**src/rtl/updown_count_lim_pkg.sv**
```systemverilog
// updown_pkg: direction/end-behaviour constants and the datapath next-state select encoding.
package updown_pkg;
   localparam logic DIR_DOWN = 1'b0;
   localparam logic DIR_UP   = 1'b1;
   localparam logic END_WRAP = 1'b0;
   localparam logic END_SAT  = 1'b1;
   typedef enum logic [2:0] {
      HOLD, CLR, LOAD, INC, DEC, WRAP_LO, WRAP_HI, CLAMP
   } sel_e;
endpackage

```
**src/rtl/updown_count_lim_if.sv**
```systemverilog
// updown_count_lim_if: control inputs and count/status outputs of the limited up/down counter.
interface updown_count_lim_if #(parameter int WIDTH = 8);
   logic             sclr, ld, en, mode, sat;
   logic [WIDTH-1:0] d_in, max_val, count;
   logic             tc, ovf, unf, at_max, at_zero;
   modport master (output sclr, ld, d_in, en, mode, sat, max_val,
                   input  count, tc, ovf, unf, at_max, at_zero);
   modport slave  (input  sclr, ld, d_in, en, mode, sat, max_val,
                   output count, tc, ovf, unf, at_max, at_zero);
endinterface

```
**src/rtl/updown_count_lim_next_sel.sv**
```systemverilog
// updown_next_sel: priority and boundary decode selecting the next count source and flag set terms.
module updown_next_sel import updown_pkg::*; #(parameter int WIDTH = 8) (
   input  logic             sclr,
   input  logic             ld,
   input  logic             en,
   input  logic             mode,
   input  logic             sat,
   input  logic [WIDTH-1:0] count,
   input  logic [WIDTH-1:0] max_val,
   output sel_e             sel,
   output logic             tc_nxt,
   output logic             ovf_set,
   output logic             unf_set
);
   logic at_top, at_bot, above;
   assign at_top = count == max_val;
   assign at_bot = count == '0;
   assign above  = count > max_val;
   always_comb begin
      sel     = HOLD;
      tc_nxt  = 1'b0;
      ovf_set = 1'b0;
      unf_set = 1'b0;
      if (sclr) sel = CLR;
      else if (ld) sel = LOAD;
      else if (en) begin
         // a lowered limit pulls the count back into range before any direction rule applies
         if (above) sel = CLAMP;
         else if (mode == DIR_UP) begin
            if (!at_top) sel = INC;
            else begin
               tc_nxt  = 1'b1;
               sel     = (sat == END_SAT) ? HOLD : WRAP_LO;
               ovf_set = sat == END_WRAP;
            end
         end else begin
            if (!at_bot) sel = DEC;
            else begin
               tc_nxt  = 1'b1;
               sel     = (sat == END_SAT) ? HOLD : WRAP_HI;
               unf_set = sat == END_WRAP;
            end
         end
      end
   end
endmodule

```
**src/rtl/updown_count_lim.sv**
```systemverilog
// updown_count_lim: parametrised up/down counter with load, clear, modulo limit, wrap/saturate and sticky flags.
module updown_count_lim import updown_pkg::*; #(
   parameter int WIDTH   = 8,
   parameter int RST_VAL = 0
) (
   input logic              clk,
   input logic              clr_n,
   updown_count_lim_if.slave bus
);
   logic [WIDTH-1:0] count, count_nxt, ld_val;
   logic             tc, ovf, unf, tc_nxt, ovf_set, unf_set;
   sel_e             sel;
   assign ld_val = (bus.d_in > bus.max_val) ? bus.max_val : bus.d_in;
   updown_next_sel #(.WIDTH(WIDTH)) u_sel (
      .sclr(bus.sclr), .ld(bus.ld), .en(bus.en), .mode(bus.mode), .sat(bus.sat),
      .count(count), .max_val(bus.max_val), .sel(sel),
      .tc_nxt(tc_nxt), .ovf_set(ovf_set), .unf_set(unf_set)
   );
   always_comb begin
      count_nxt = count;
      case (sel)
         CLR, WRAP_LO:   count_nxt = '0;
         LOAD:           count_nxt = ld_val;
         INC:            count_nxt = count + WIDTH'(1);
         DEC:            count_nxt = count - WIDTH'(1);
         WRAP_HI, CLAMP: count_nxt = bus.max_val;
         default:        count_nxt = count;
      endcase
   end
   always_ff @(posedge clk or negedge clr_n) begin
      if (!clr_n) begin
         count <= WIDTH'(RST_VAL);
         tc    <= 1'b0;
         ovf   <= 1'b0;
         unf   <= 1'b0;
      end else begin
         count <= count_nxt;
         tc    <= tc_nxt;
         ovf   <= !bus.sclr && (ovf || ovf_set);
         unf   <= !bus.sclr && (unf || unf_set);
      end
   end
   assign bus.count   = count;
   assign bus.tc      = tc;
   assign bus.ovf     = ovf;
   assign bus.unf     = unf;
   assign bus.at_max  = count == bus.max_val;
   assign bus.at_zero = count == '0;
endmodule
```
**src/flat_wrapper.sv**
```systemverilog
// flat-port wrapper written by rule: the top's interface ports become plain ports
module updown_count_lim_flat import updown_pkg::*;
#(
   parameter int WIDTH   = 8,
   parameter int RST_VAL = 0
)
  (clk, clr_n, bus_sclr, bus_ld, bus_d_in, bus_en, bus_mode, bus_sat, bus_max_val, bus_count, bus_tc, bus_ovf, bus_unf, bus_at_max, bus_at_zero);
  updown_count_lim_if #(.WIDTH(WIDTH)) bus_i ();
  input logic clk;
  input logic clr_n;
  input wire logic [$bits(bus_i.sclr)-1:0] bus_sclr;
  input wire logic [$bits(bus_i.ld)-1:0] bus_ld;
  input wire logic [$bits(bus_i.d_in)-1:0] bus_d_in;
  input wire logic [$bits(bus_i.en)-1:0] bus_en;
  input wire logic [$bits(bus_i.mode)-1:0] bus_mode;
  input wire logic [$bits(bus_i.sat)-1:0] bus_sat;
  input wire logic [$bits(bus_i.max_val)-1:0] bus_max_val;
  output wire logic [$bits(bus_i.count)-1:0] bus_count;
  output wire logic [$bits(bus_i.tc)-1:0] bus_tc;
  output wire logic [$bits(bus_i.ovf)-1:0] bus_ovf;
  output wire logic [$bits(bus_i.unf)-1:0] bus_unf;
  output wire logic [$bits(bus_i.at_max)-1:0] bus_at_max;
  output wire logic [$bits(bus_i.at_zero)-1:0] bus_at_zero;
  assign bus_i.sclr = bus_sclr;
  assign bus_i.ld = bus_ld;
  assign bus_i.d_in = bus_d_in;
  assign bus_i.en = bus_en;
  assign bus_i.mode = bus_mode;
  assign bus_i.sat = bus_sat;
  assign bus_i.max_val = bus_max_val;
  assign bus_count = bus_i.count;
  assign bus_tc = bus_i.tc;
  assign bus_ovf = bus_i.ovf;
  assign bus_unf = bus_i.unf;
  assign bus_at_max = bus_i.at_max;
  assign bus_at_zero = bus_i.at_zero;
  updown_count_lim #(.WIDTH(WIDTH), .RST_VAL(RST_VAL)) u_core (.clk(clk), .clr_n(clr_n), .bus(bus_i));
endmodule
```
**config.mk**
```make
export PLATFORM = ihp-sg13g2
export DESIGN_NAME = updown_count_lim_flat
export DESIGN_NICKNAME = d
export VERILOG_FILES = /design/src/rtl/updown_count_lim_pkg.sv /design/src/rtl/updown_count_lim_if.sv /design/src/rtl/updown_count_lim_next_sel.sv /design/src/rtl/updown_count_lim.sv /design/src/flat_wrapper.sv
export SDC_FILE = /design/constraint.sdc
export NUM_CORES = 1
export LEC_CHECK = 0
export BUFFER_PORTS_ARGS = -buffer_cell sg13g2_buf_2
export CAP_MARGIN = 20
export CELL_PAD_IN_SITES_DETAIL_PLACEMENT = 1
export CELL_PAD_IN_SITES_GLOBAL_PLACEMENT = 1
export CORE_MARGIN = 30
export CORE_UTILIZATION = 43
export DETAILED_ROUTE_END_ITERATION = 8
export GPL_TIMING_DRIVEN = 0
export PLACE_DENSITY_LB_ADDON = 0.15
export SETUP_SLACK_MARGIN = 0.4
export SLEW_MARGIN = 40
export SYNTH_ARGS = -nofsm -noshare
export SYNTH_HDL_FRONTEND = slang
export SYNTH_HIERARCHICAL = 1
export SYNTH_SLANG_ARGS = --single-unit
```
**constraint.sdc**
```tcl
create_clock -name clk -period 2.3 [get_ports clk]
set_input_delay 0.23 -clock clk [delete_from_list [all_inputs] [get_ports clk]]
set_output_delay 0.23 -clock clk [all_outputs]
set_load 0.01 [all_outputs]
```
==> results of run 1 <==
-- flip-flops by register name (all words and copies together), names as in the netlist --
signal            cells
u_core/bus.unf        1
u_core/bus.ovf        1
u_core/bus.tc         1
u_core/bus.count      8
-- per-stage QoR --
stage	worst slack (ns)	setup TNS [ns]
after global placement	-0.0741	-0.197
after global routing	-0.187	-0.606
after floorplan	0.404	0
final	-0.0485	-0.0485
after detailed placement	-0.420	-2.38
after CTS	0.209	0
-- final cells by class --
type,count,area (um^2)
fill,559,2850
multi-input combinational,217,2360
timing repair buffer,100,933
sequential,11,543
buffer,9,132
inverter,20,123
clock buffer,3,43.5
clock inverter,1,5.44
-- worst max-delay path: cells and delay by family (launching register included) --
| family | cells | cell delay [ns] |
|---|---|---|
| xor gates and xnor gates | 2 | 0.21 |
| buffers and inverters | 6 | 0.54 |
| AOI/OAI and AO/OA | 7 | 0.90 |
| DFF | 1 | 0.21 |
| and+or+nand+nor | 3 | 0.40 |
-- what timing repair did --
item | CTS | global route
pin swaps | 19 | 16
resized for setup | 23 | 25
endpoints found under the setup margin | 8 | 10
setup buffers | 37 | 12
-- worst max path at each step --
stage | startpoint | cells past startpoint | endpoint | slack [ns]
after floorplan | u_core/bus.count[1]$_DFFE_PN0P_ | 13 | u_core/bus.count[4]$_DFFE_PN0P_ | 0.40
after global placement | bus_max_val[7] | 14 | u_core/bus.count[4]$_DFFE_PN0P_ | -0.07
after detailed placement | bus_max_val[7] | 17 | u_core/bus.count[4]$_DFFE_PN0P_ | -0.42
after CTS | u_core/bus.count[7]$_DFFE_PN0P_ | 16 | u_core/bus.count[4]$_DFFE_PN0P_ | 0.21
after global routing | u_core/bus.count[7]$_DFFE_PN0P_ | 18 | u_core/bus.count[4]$_DFFE_PN0P_ | -0.19
final | u_core/bus.count[7]$_DFFE_PN0P_ | 18 | u_core/bus.count[4]$_DFFE_PN0P_ | -0.05
-- logic make-up after synthesis --
logic type | share of synthesized area, %
and+or+nand+nor | 34.9
muxes | 3.62
buffers and inverters | 7.41
DFF | 17.6
AOI/OAI and AO/OA | 23.2
xor gates and xnor gates | 13.3
-- metal layers --
metal / up-vias / wire length (um) / share of wire (%)
Metal1: 1118 / - / -
Metal2: 1123 / 5880 / 53
Metal3: 140 / 4300 / 39
Metal4: 4 / 816 / 7.4
Metal5: - / 41 / 0.37
-- placed cells by master (no fill, tap or decap), types with 5 or more instances in the layout --
cell type | synthesis | routed
inv_1 | 19 | 19
o21ai_1 | 27 | 27
nor4_1 | 5 | 5
or2_1 | 7 | 7
nor3_1 | 9 | 6
buf_8 | 2 | 7
nand2_2 | 0 | 5
nor2_1 | 21 | 20
nand3_1 | 10 | 10
mux2_1 | 5 | 5
nor2b_1 | 10 | 9
buf_2 | 2 | 47
buf_4 | 2 | 8
xnor2_1 | 20 | 20
a221oi_1 | 6 | 6
nand2_1 | 14 | 9
buf_1 | 3 | 49
nand4_1 | 9 | 9
xor2_1 | 8 | 8
nand2b_1 | 12 | 12
dfrbpq_1 | 11 | 9
a21o_1 | 10 | 10
a21oi_1 | 14 | 11
a22oi_1 | 10 | 10
-- report_power, final --
| group | internal (mW) | switching, mW |
|---|---|---|
| combinational | 0.236 | 0.286 |
| clock | 0.0494 | 0.0463 |
| sequential | 0.303 | 0.0306 |
==> flow_metrics.tcl, run 1 <==
set metrics [dict create \
    slowest_stage "o21ai_1" \
    critical_path_class "reg -> reg" \
    tightest_slew_ns 0.322 \
    overflow 0 \
    cap_violations 0 \
    tap_cells 0 \
    setup_violations 1 \
    startpoint_type "register" \
    viasPerCell 6.61 \
    grt_max_degree 9 \
    period_share_pct 102 \
    crit_arrival_ns 2.41 \
    synth_top_area_cell "dfrbpq_1" \
    ys_seq_area_share_pct 17.6 \
    p_total_mw 0.951 \
    grtUsagemetal4_pct 0.297 \
    hold_slack_ns 0.208 \
    hold_start "bus_sclr" \
    timing.final.hold_violations 0 \
    area_growth_pct 35.2 \
    synth.distinct_cells 36 \
    die_area_um2 20800 \
    synth_area_leaders "dfrbpq_1, xnor2_1, o21ai_1" \
    clk_path_buf_depth 2 \
    r2r_end "u_core/bus.count[4]$_DFFE_PN0P_" \
    nNetsFinal 385 \
    grt.total_usage_pct 6.30 \
    path_clk_slew_ns 0.05 \
    io_buffer_count 35 \
    fin_cells 361 \
    relSlewSlack_pct 87.2 \
    grt_antenna_before_repair 0 \
    ff2ff_path_depth 18 \
    cts_hold_buf 0 \
    power.leakage_nw 158 \
    syn_nets 280 \
    finish.instance_area_um2 4140 \
    cpMostUsedCell "o21ai_1" \
    whs_endpoint "u_core/bus.ovf$_DFF_PN0_" \
    worst-path-max-fanout 8 \
    postRouteAntennaNets 0 \
    crit_path_end_kind "register" \
    cp_data_required_time_ns 2.36 \
    grt_pass1_vias 2239 \
    synth_commonest_cells "o21ai_1, nor2_1, xnor2_1" \
    wirelength_mm 11.0 \
    io_pins 36 \
    fin_ws_ns -0.0485 \
    gp_congestion 0.491 \
    fanout_violations 0 \
    die_h_um 144 \
    die_x_um 144 \
    cpPeakStageDelay_ns 0.22 \
    p_per_area_nw_per_um2 230 \
    clk_latency_ns 0.17 \
    dr.pass1.iters 5 \
    ctsHtreeMaxLevel 1 \
    cts_tree "done" \
    synthFlopType "dfrbpq_1" \
    synth_top_area_share_pct 17.6 \
    initial_core_util_pct 43.8 \
    worst_ir_drop_vdd_v 0.00226 \
    min_path_type "in -> reg" \
    dr.first_iter.drc_count 152 \
    ys_ff_latch 11 \
    r2r-start "u_core/bus.count[7]$_DFFE_PN0P_" \
    vias 2385 \
    outcome "complete, but fails checks" \
    layout_min_cycle_time_ns 2.35 \
    yosysMostFrequentCell "o21ai_1" \
    place_area_um2 3500 \
    drc 0 \
    drv_slew 0 \
    whs_path_depth 2 \
    wl_per_cell_um 30.6 \
    r2r_slack_ns -0.05 \
    use_metal3_pct 8.77 \
    numCtsBuffers 3 \
    path_cells "buf_8 -> xnor2_1 -> nand4_1 -> buf_1 -> nor4_2 -> buf_1 -> nand2_2 -> o21ai_1 -> a21oi_2 -> buf_8 -> buf_8 -> inv_8 -> o21ai_1 -> o21ai_1 -> xor2_1 -> a221oi_1 -> o21ai_1 -> a21o_1" \
    synth_cells 257 \
    rows 22 \
    final_core_util_pct 59.2 \
    violations "negative setup slack" \
    clock_sinks 11 \
    cts-root-buf "buf_4" \
    drive_gt1_share_pct 24.7 \
    synth-warning-count 5 \
    antennaDiodeCount 0 \
    grtUsagemetal2_pct 17.1 \
    syn_area_per_cell_um2 11.9 \
    clock_skew_ns 0.00322 \
    grt_first_pass_wirelength_mm 15.5 \
    syn_area_um2 3060 \
    dp.cells 308 \
    rsz0062_at_grt "yes" \
    fmax_ghz 0.426 \
    core-area_um2 6990 \
    hpwl_mm 7.48 \
    grt.busiest_layer "Metal2" \
]
Note: power is estimated with default switching activity, not from simulation.
==> run 2, diff against run 1 <==
--- a/config.mk
+++ b/config.mk
@@ -10,12 +10,12 @@
 export CELL_PAD_IN_SITES_DETAIL_PLACEMENT = 1
 export CELL_PAD_IN_SITES_GLOBAL_PLACEMENT = 1
 export CORE_MARGIN = 30
-export CORE_UTILIZATION = 43
+export CORE_UTILIZATION = 39
 export DETAILED_ROUTE_END_ITERATION = 8
 export GPL_TIMING_DRIVEN = 0
-export PLACE_DENSITY_LB_ADDON = 0.15
+export PLACE_DENSITY_LB_ADDON = 0.1
 export SETUP_SLACK_MARGIN = 0.4
-export SLEW_MARGIN = 40
+export SLEW_MARGIN = 15
 export SYNTH_ARGS = -nofsm -noshare
 export SYNTH_HDL_FRONTEND = slang
 export SYNTH_HIERARCHICAL = 1
==> constraint.sdc (replaced) <==
create_clock -name clk -period 1.9 [get_ports clk]
set_input_delay 0.19 -clock clk [delete_from_list [all_inputs] [get_ports clk]]
set_output_delay 0.19 -clock clk [all_outputs]
set_load 0.01 [all_outputs]
==> run 2 against run 1 <==
The run still ends with negative setup slack unresolved; cell count is 1.4% lower; register-to-register slack worse by 0.21 ns; utilization fell by 4.1 points; die area increased by 5.9%; highest routed layer is now Metal4; critical path depth shrank 3; largest cell class unchanged; combinational power increased by 33%; first-iteration DRC count shrank 18%.
==> flow_metrics.tcl, run 2 (synthesized netlist as in run 1, its figures left out) <==
set metrics [dict create \
    outcome "complete, but fails checks" \
    violations "negative setup slack" \
    p_sw_share_pct 36.9 \
    power.leakage_nw 203 \
    clock_sinks 11 \
    die_x_um 149 \
    cts-root-buf "buf_4" \
    largest_reg_flops 8 \
    gp_congestion 0.480 \
    clk_path_buf_depth 2 \
    postRouteAntennaNets 0 \
    final_core_util_pct 55.1 \
    use_metal3_pct 9.17 \
    initial_core_util_pct 39.9 \
    io_buffer_count 35 \
    power_frac_clock_pct 9.6 \
    antennaDiodeCount 0 \
    seqPwrFrac_pct 33.5 \
    p_total_mw 1.22 \
    grt_max_degree 9 \
    path_cells "xnor2_1 -> nand4_1 -> buf_1 -> nor4_2 -> a21oi_1 -> o21ai_1 -> nand2b_2 -> or2_1 -> nor2_2 -> a22oi_1 -> o21ai_1 -> buf_1 -> nand3_1 -> nand3b_1 -> a22oi_1" \
    grt.busiest_layer "Metal2" \
    rows 23 \
    fin_ws_ns -0.262 \
    worst-path-max-fanout 4 \
    cp_data_required_time_ns 1.95 \
    area_growth_pct 38.2 \
    cts_tree "done" \
    ff2ff_path_depth 15 \
    clock_skew_ns 0.00342 \
    final_cell_mix "buf_1, buf_2, o21ai_1" \
    final.setup.tns_ns -1.08 \
    grt_pass1_vias 2226 \
    p_int_mw 0.771 \
    grtUsagemetal2_pct 15.5 \
    dr.pass1.iters 4 \
    period_share_pct 114 \
    wl_per_cell_um 30.1 \
    grt_first_pass_wirelength_mm 15.1 \
    finish.instance_area_um2 4230 \
    crit_path_end_kind "register" \
    viasPerCell 6.38 \
    wirelength_mm 10.7 \
    die_area_um2 22100 \
    io_pins 36 \
    dr.first_iter.drc_count 125 \
    place_ws_ns -0.623 \
    cap_violations 0 \
    wl_metal4_um 696 \
    hold_slack_ns 0.167 \
    worst_ir_drop_vdd_v 0.00214 \
    path_clk_slew_ns 0.05 \
    timing.final.hold_violations 0 \
    rsz0062_at_grt "yes" \
    r2r_end "u_core/bus.count[7]$_DFFE_PN0P_" \
    r2r-start "u_core/bus.count[7]$_DFFE_PN0P_" \
    drv_slew 0 \
    numCtsBuffers 3 \
    min_path_type "in -> reg" \
    routed-wl-metal3_mm 4.45 \
    place_area_um2 3510 \
    cts_hold_buf 0 \
    dp.cells 308 \
    fanout_violations 0 \
    fmax_ghz 0.462 \
    vias 2273 \
    layout_min_cycle_time_ns 2.16 \
    whs_path_depth 2 \
    tap_cells 0 \
    switching_power_mw 0.452 \
    die_h_um 149 \
    tightest_slew_ns 0.317 \
    overflow 0 \
    grtUsagemetal4_pct 0.144 \
    crit_arrival_ns 2.22 \
    drive_gt1_share_pct 25.6 \
    fin_cells 356 \
    wl_metal2_mm 5.59 \
    clk_latency_ns 0.18 \
    top_register "u_core/bus.count" \
    relSlewSlack_pct 87.4 \
    whs_endpoint "u_core/bus.ovf$_DFF_PN0_" \
    setup_violations 7 \
    r2r_slack_ns -0.26 \
    hpwl_mm 7.58 \
    grt.total_usage_pct 6.02 \
    core-area_um2 7680 \
    drc 0 \
    slowest_stage "dfrbpq_2" \
    hold_start "bus_sclr" \
    pwr-share-comb_pct 56.9 \
    critical_path_class "reg -> reg" \
    ctsHtreeMaxLevel 1 \
    cpPeakStageDelay_ns 0.22 \
    grt_antenna_before_repair 0 \
    layout_commonest_cell "buf_1" \
    p_per_area_nw_per_um2 289 \
    startpoint_type "register" \
    nNetsFinal 380 \
]
-- run 2: how the worst max path moves through the flow --
| stage | start | end | slack [ns] | depth (start not counted) |
|---|---|---|---|---|
| after CTS | u_core/bus.count[6]$_DFFE_PN0P_ | u_core/bus.count[4]$_DFFE_PN0P_ | -0.17 | 17 |
| after global routing | u_core/bus.count[1]$_DFFE_PN0P_ | u_core/bus.count[7]$_DFFE_PN0P_ | -0.42 | 14 |
| after global placement | bus_max_val[7] | u_core/bus.count[7]$_DFFE_PN0P_ | -0.34 | 15 |
| after floorplan | u_core/bus.count[1]$_DFFE_PN0P_ | u_core/bus.count[4]$_DFFE_PN0P_ | 0.08 | 13 |
| after detailed placement | u_core/bus.count[6]$_DFFE_PN0P_ | u_core/bus.count[7]$_DFFE_PN0P_ | -0.62 | 16 |
| final | u_core/bus.count[7]$_DFFE_PN0P_ | u_core/bus.count[7]$_DFFE_PN0P_ | -0.26 | 15 |
-- run 2: cell type report --
cell class,count,area [um^2]
plain buffers,9,154
clock buffers,3,43.5
clock inverters,1,5.44
fillers,585,3450
inverters,20,142
multi-input cells,217,2350
flip-flops and latches,11,553
repair buffers,95,985
-- run 2: worst max-delay path, delay by kind of cell (launching register included) --
family / cells / cell delay (ns)
buffers and inverters: 2 / 0.23
and+or+nand+nor: 7 / 0.90
AOI/OAI and AO/OA: 5 / 0.60
DFF: 1 / 0.22
xor gates and xnor gates: 1 / 0.09
-- run 2: layer usage --
metal / up-vias / share of wire [%]
Metal4: 0 / 6.5
Metal2: 1061 / 52
Metal1: 1114 / -
Metal3: 98 / 41
Metal5: - / 0
-- run 2: power by group through the flow --
stage | clock, mW | combinational [mW] | sequential (mW)
after CTS | 0.118 | 0.624 | 0.412
after detailed placement | 0 | 0.543 | 0.413
after floorplan | 0 | 0.337 | 0.423
final | 0.117 | 0.696 | 0.409
after global placement | 0 | 0.484 | 0.438
after global routing | 0.129 | 0.749 | 0.415
-- run 2: what timing repair did --
action	CTS	global route
setup buffers	25	19
pin swaps	23	27
gates resized for setup	31	18
endpoints found under the setup margin	9	9
==> run 3, diff against run 2 <==
--- a/config.mk
+++ b/config.mk
@@ -9,8 +9,9 @@
 export CAP_MARGIN = 20
 export CELL_PAD_IN_SITES_DETAIL_PLACEMENT = 1
 export CELL_PAD_IN_SITES_GLOBAL_PLACEMENT = 1
-export CORE_MARGIN = 30
-export CORE_UTILIZATION = 39
+export CORE_MARGIN = 18
+export CORE_UTILIZATION = 43
+export CTS_CLUSTER_DIAMETER = 150
 export DETAILED_ROUTE_END_ITERATION = 8
 export GPL_TIMING_DRIVEN = 0
 export PLACE_DENSITY_LB_ADDON = 0.1
==> constraint.sdc (replaced) <==
create_clock -name clk -period 2.08 [get_ports clk]
set_input_delay 0.208 -clock clk [delete_from_list [all_inputs] [get_ports clk]]
set_output_delay 0.208 -clock clk [all_outputs]
set_load 0.01 [all_outputs]
==> run 3 against run 2 <==
The run still ends with negative setup slack unresolved; via count rose by 14%; sequential power fell by 8.6%; clock skew rose by 0.0034 ns; first-iteration DRC count rose by 120%; register-to-register slack improved by 0.02 ns.
==> flow_metrics.tcl, run 3 (synthesized netlist as in run 1, its figures left out) <==
set metrics [dict create \
    startpoint_type "register" \
    drive_gt1_share_pct 27.3 \
    clock_sinks 11 \
    power.leakage_nw 144 \
    crit_path_end_kind "register" \
    worst_ir_drop_vdd_v 0.00269 \
    io_pins 36 \
    p_per_area_nw_per_um2 256 \
    cts_tree "done" \
    min_path_type "in -> reg" \
    cpMostUsedCell "o21ai_1" \
    grt_antenna_before_repair 0 \
    wirelength_mm 12.4 \
    final.setup.tns_ns -1.79 \
    relSlewSlack_pct 86.3 \
    violations "negative setup slack" \
    largest_reg_flops 8 \
    die_area_um2 14500 \
    slowest_stage "dfrbpq_2" \
    core-area_um2 6990 \
    final_cell_mix "buf_2, buf_1, o21ai_1" \
    overflow 0 \
    outcome "complete, but fails checks" \
    cts_hold_buf 0 \
    wl_metal2_mm 6.33 \
    antennaDiodeCount 0 \
    worst-path-max-fanout 4 \
    initial_core_util_pct 43.8 \
    numCtsBuffers 3 \
    cpPeakStageDelay_ns 0.20 \
    path_cells "buf_8 -> xnor2_1 -> nand4_1 -> nor4_2 -> buf_1 -> a21oi_1 -> o21ai_1 -> nand2b_2 -> or2_1 -> nor2_2 -> a22oi_1 -> buf_1 -> o21ai_1 -> buf_2 -> o21ai_1 -> nand3b_1 -> a22oi_1" \
    tap_cells 0 \
    viasPerCell 6.78 \
    grt_first_pass_wirelength_mm 15.9 \
    p_total_mw 1.12 \
    critPathTopFamily "simple AND/OR/NAND/NOR gates" \
    clk_latency_ns 0.18 \
    clk_path_buf_depth 2 \
    dr.pass1.iters 5 \
    critical_path_class "reg -> reg" \
    ctsHtreeMaxLevel 1 \
    clock_skew_ns 0.00679 \
    layout_min_cycle_time_ns 2.33 \
    grt.total_usage_pct 9.91 \
    area_growth_pct 43.4 \
    die_h_um 120 \
    grt_pass1_vias 2310 \
    finish.instance_area_um2 4390 \
    hpwl_mm 7.03 \
    timing.final.hold_violations 0 \
    gp_congestion 0.465 \
    dr.max_layer_used "Metal5" \
    fin_ws_ns -0.246 \
    top_register "u_core/bus.count" \
    die_x_um 120 \
    cp_data_required_time_ns 2.13 \
    vias 2584 \
    drv_slew 0 \
    postRouteAntennaNets 0 \
    place_area_um2 3510 \
    fmax_ghz 0.430 \
    fanout_violations 0 \
    grt_max_degree 9 \
    wl_per_cell_um 32.6 \
    drc 0 \
    setup_violations 9 \
    crit_arrival_ns 2.37 \
    routed-wl-metal3_mm 4.84 \
    cap_violations 0 \
    layout_commonest_cell "buf_2" \
    path_clk_slew_ns 0.05 \
    cts-root-buf "buf_4" \
    period_share_pct 112 \
    tightest_slew_ns 0.343 \
    io_buffer_count 35 \
    crit_buf_inv 4 \
    rows 22 \
    nNetsFinal 405 \
    dr.first_iter.drc_count 272 \
    wl_metal4_mm 1.24 \
    rsz0062_at_grt "yes" \
]
-- run 3: cell type report --
cell class | instances | area, um^2
Clock buffer | 3 | 43.5
Sequential cell | 11 | 552
Timing Repair Buffer | 120 | 1130
Fill cell | 543 | 2590
Clock inverter | 1 | 5.44
Multi-Input combinational cell | 217 | 2340
Inverter | 20 | 147
Buffer | 9 | 171
-- run 3: report_power, final --
| group | internal, mW | switching [mW] |
|---|---|---|
| sequential | 0.339 | 0.0343 |
| clock | 0.0549 | 0.0602 |
| combinational | 0.281 | 0.353 |
-- run 3: worst register-to-register path: cells and delay by family, from the launching register on --
kind / cells / stage delay (ns)
xor gates and xnor gates: 1 / 0.09
DFF: 1 / 0.20
buffers and inverters: 4 / 0.45
and+or+nand+nor: 6 / 0.90
AOI/OAI and AO/OA: 6 / 0.55
-- run 3: per-stage QoR --
stage / hold WS [ns] / cells / setup WS (ns) / util [%]
after global placement: 0.291 / 292 / -0.125 / 48.6
after CTS: 0.181 / 354 / -0.0522 / 59.4
after detailed placement: 0.300 / 308 / -0.595 / 50.3
after global routing: 0.205 / 381 / -0.351 / 62.9
final: 0.215 / 381 / -0.246 / 62.9
after floorplan: 0.264 / 257 / 0.261 / -
-- run 3: per-layer routing --
layer   vias up  track usage [%]
Metal5        -                0
Metal4       10            0.430
Metal2     1253             27.0
Metal1     1160                -
Metal3      161             13.9
-- run 3: repair_timing --
action	4_1_cts	5_1_grt
pin swaps	29	27
setup endpoints to repair	8	10
setup buffers	42	27
resized for setup	44	17
-- run 3: final timing paths --
check	start	end	slack, ns	cells past startpoint
worst min register to register	u_core/bus.ovf$_DFF_PN0_	u_core/bus.ovf$_DFF_PN0_	0.30	2
worst min-delay path	bus_sclr	u_core/bus.ovf$_DFF_PN0_	0.22	2
worst max-delay path	u_core/bus.count[7]$_DFFE_PN0P_	u_core/bus.count[7]$_DFFE_PN0P_	-0.25	17
max in group asynchronous	clr_n	u_core/bus.count[1]$_DFFE_PN0P_	1.47	2
worst max register to register	u_core/bus.count[7]$_DFFE_PN0P_	u_core/bus.count[7]$_DFFE_PN0P_	-0.25	17
min in group asynchronous	clr_n	u_core/bus.ovf$_DFF_PN0_	0.24	1
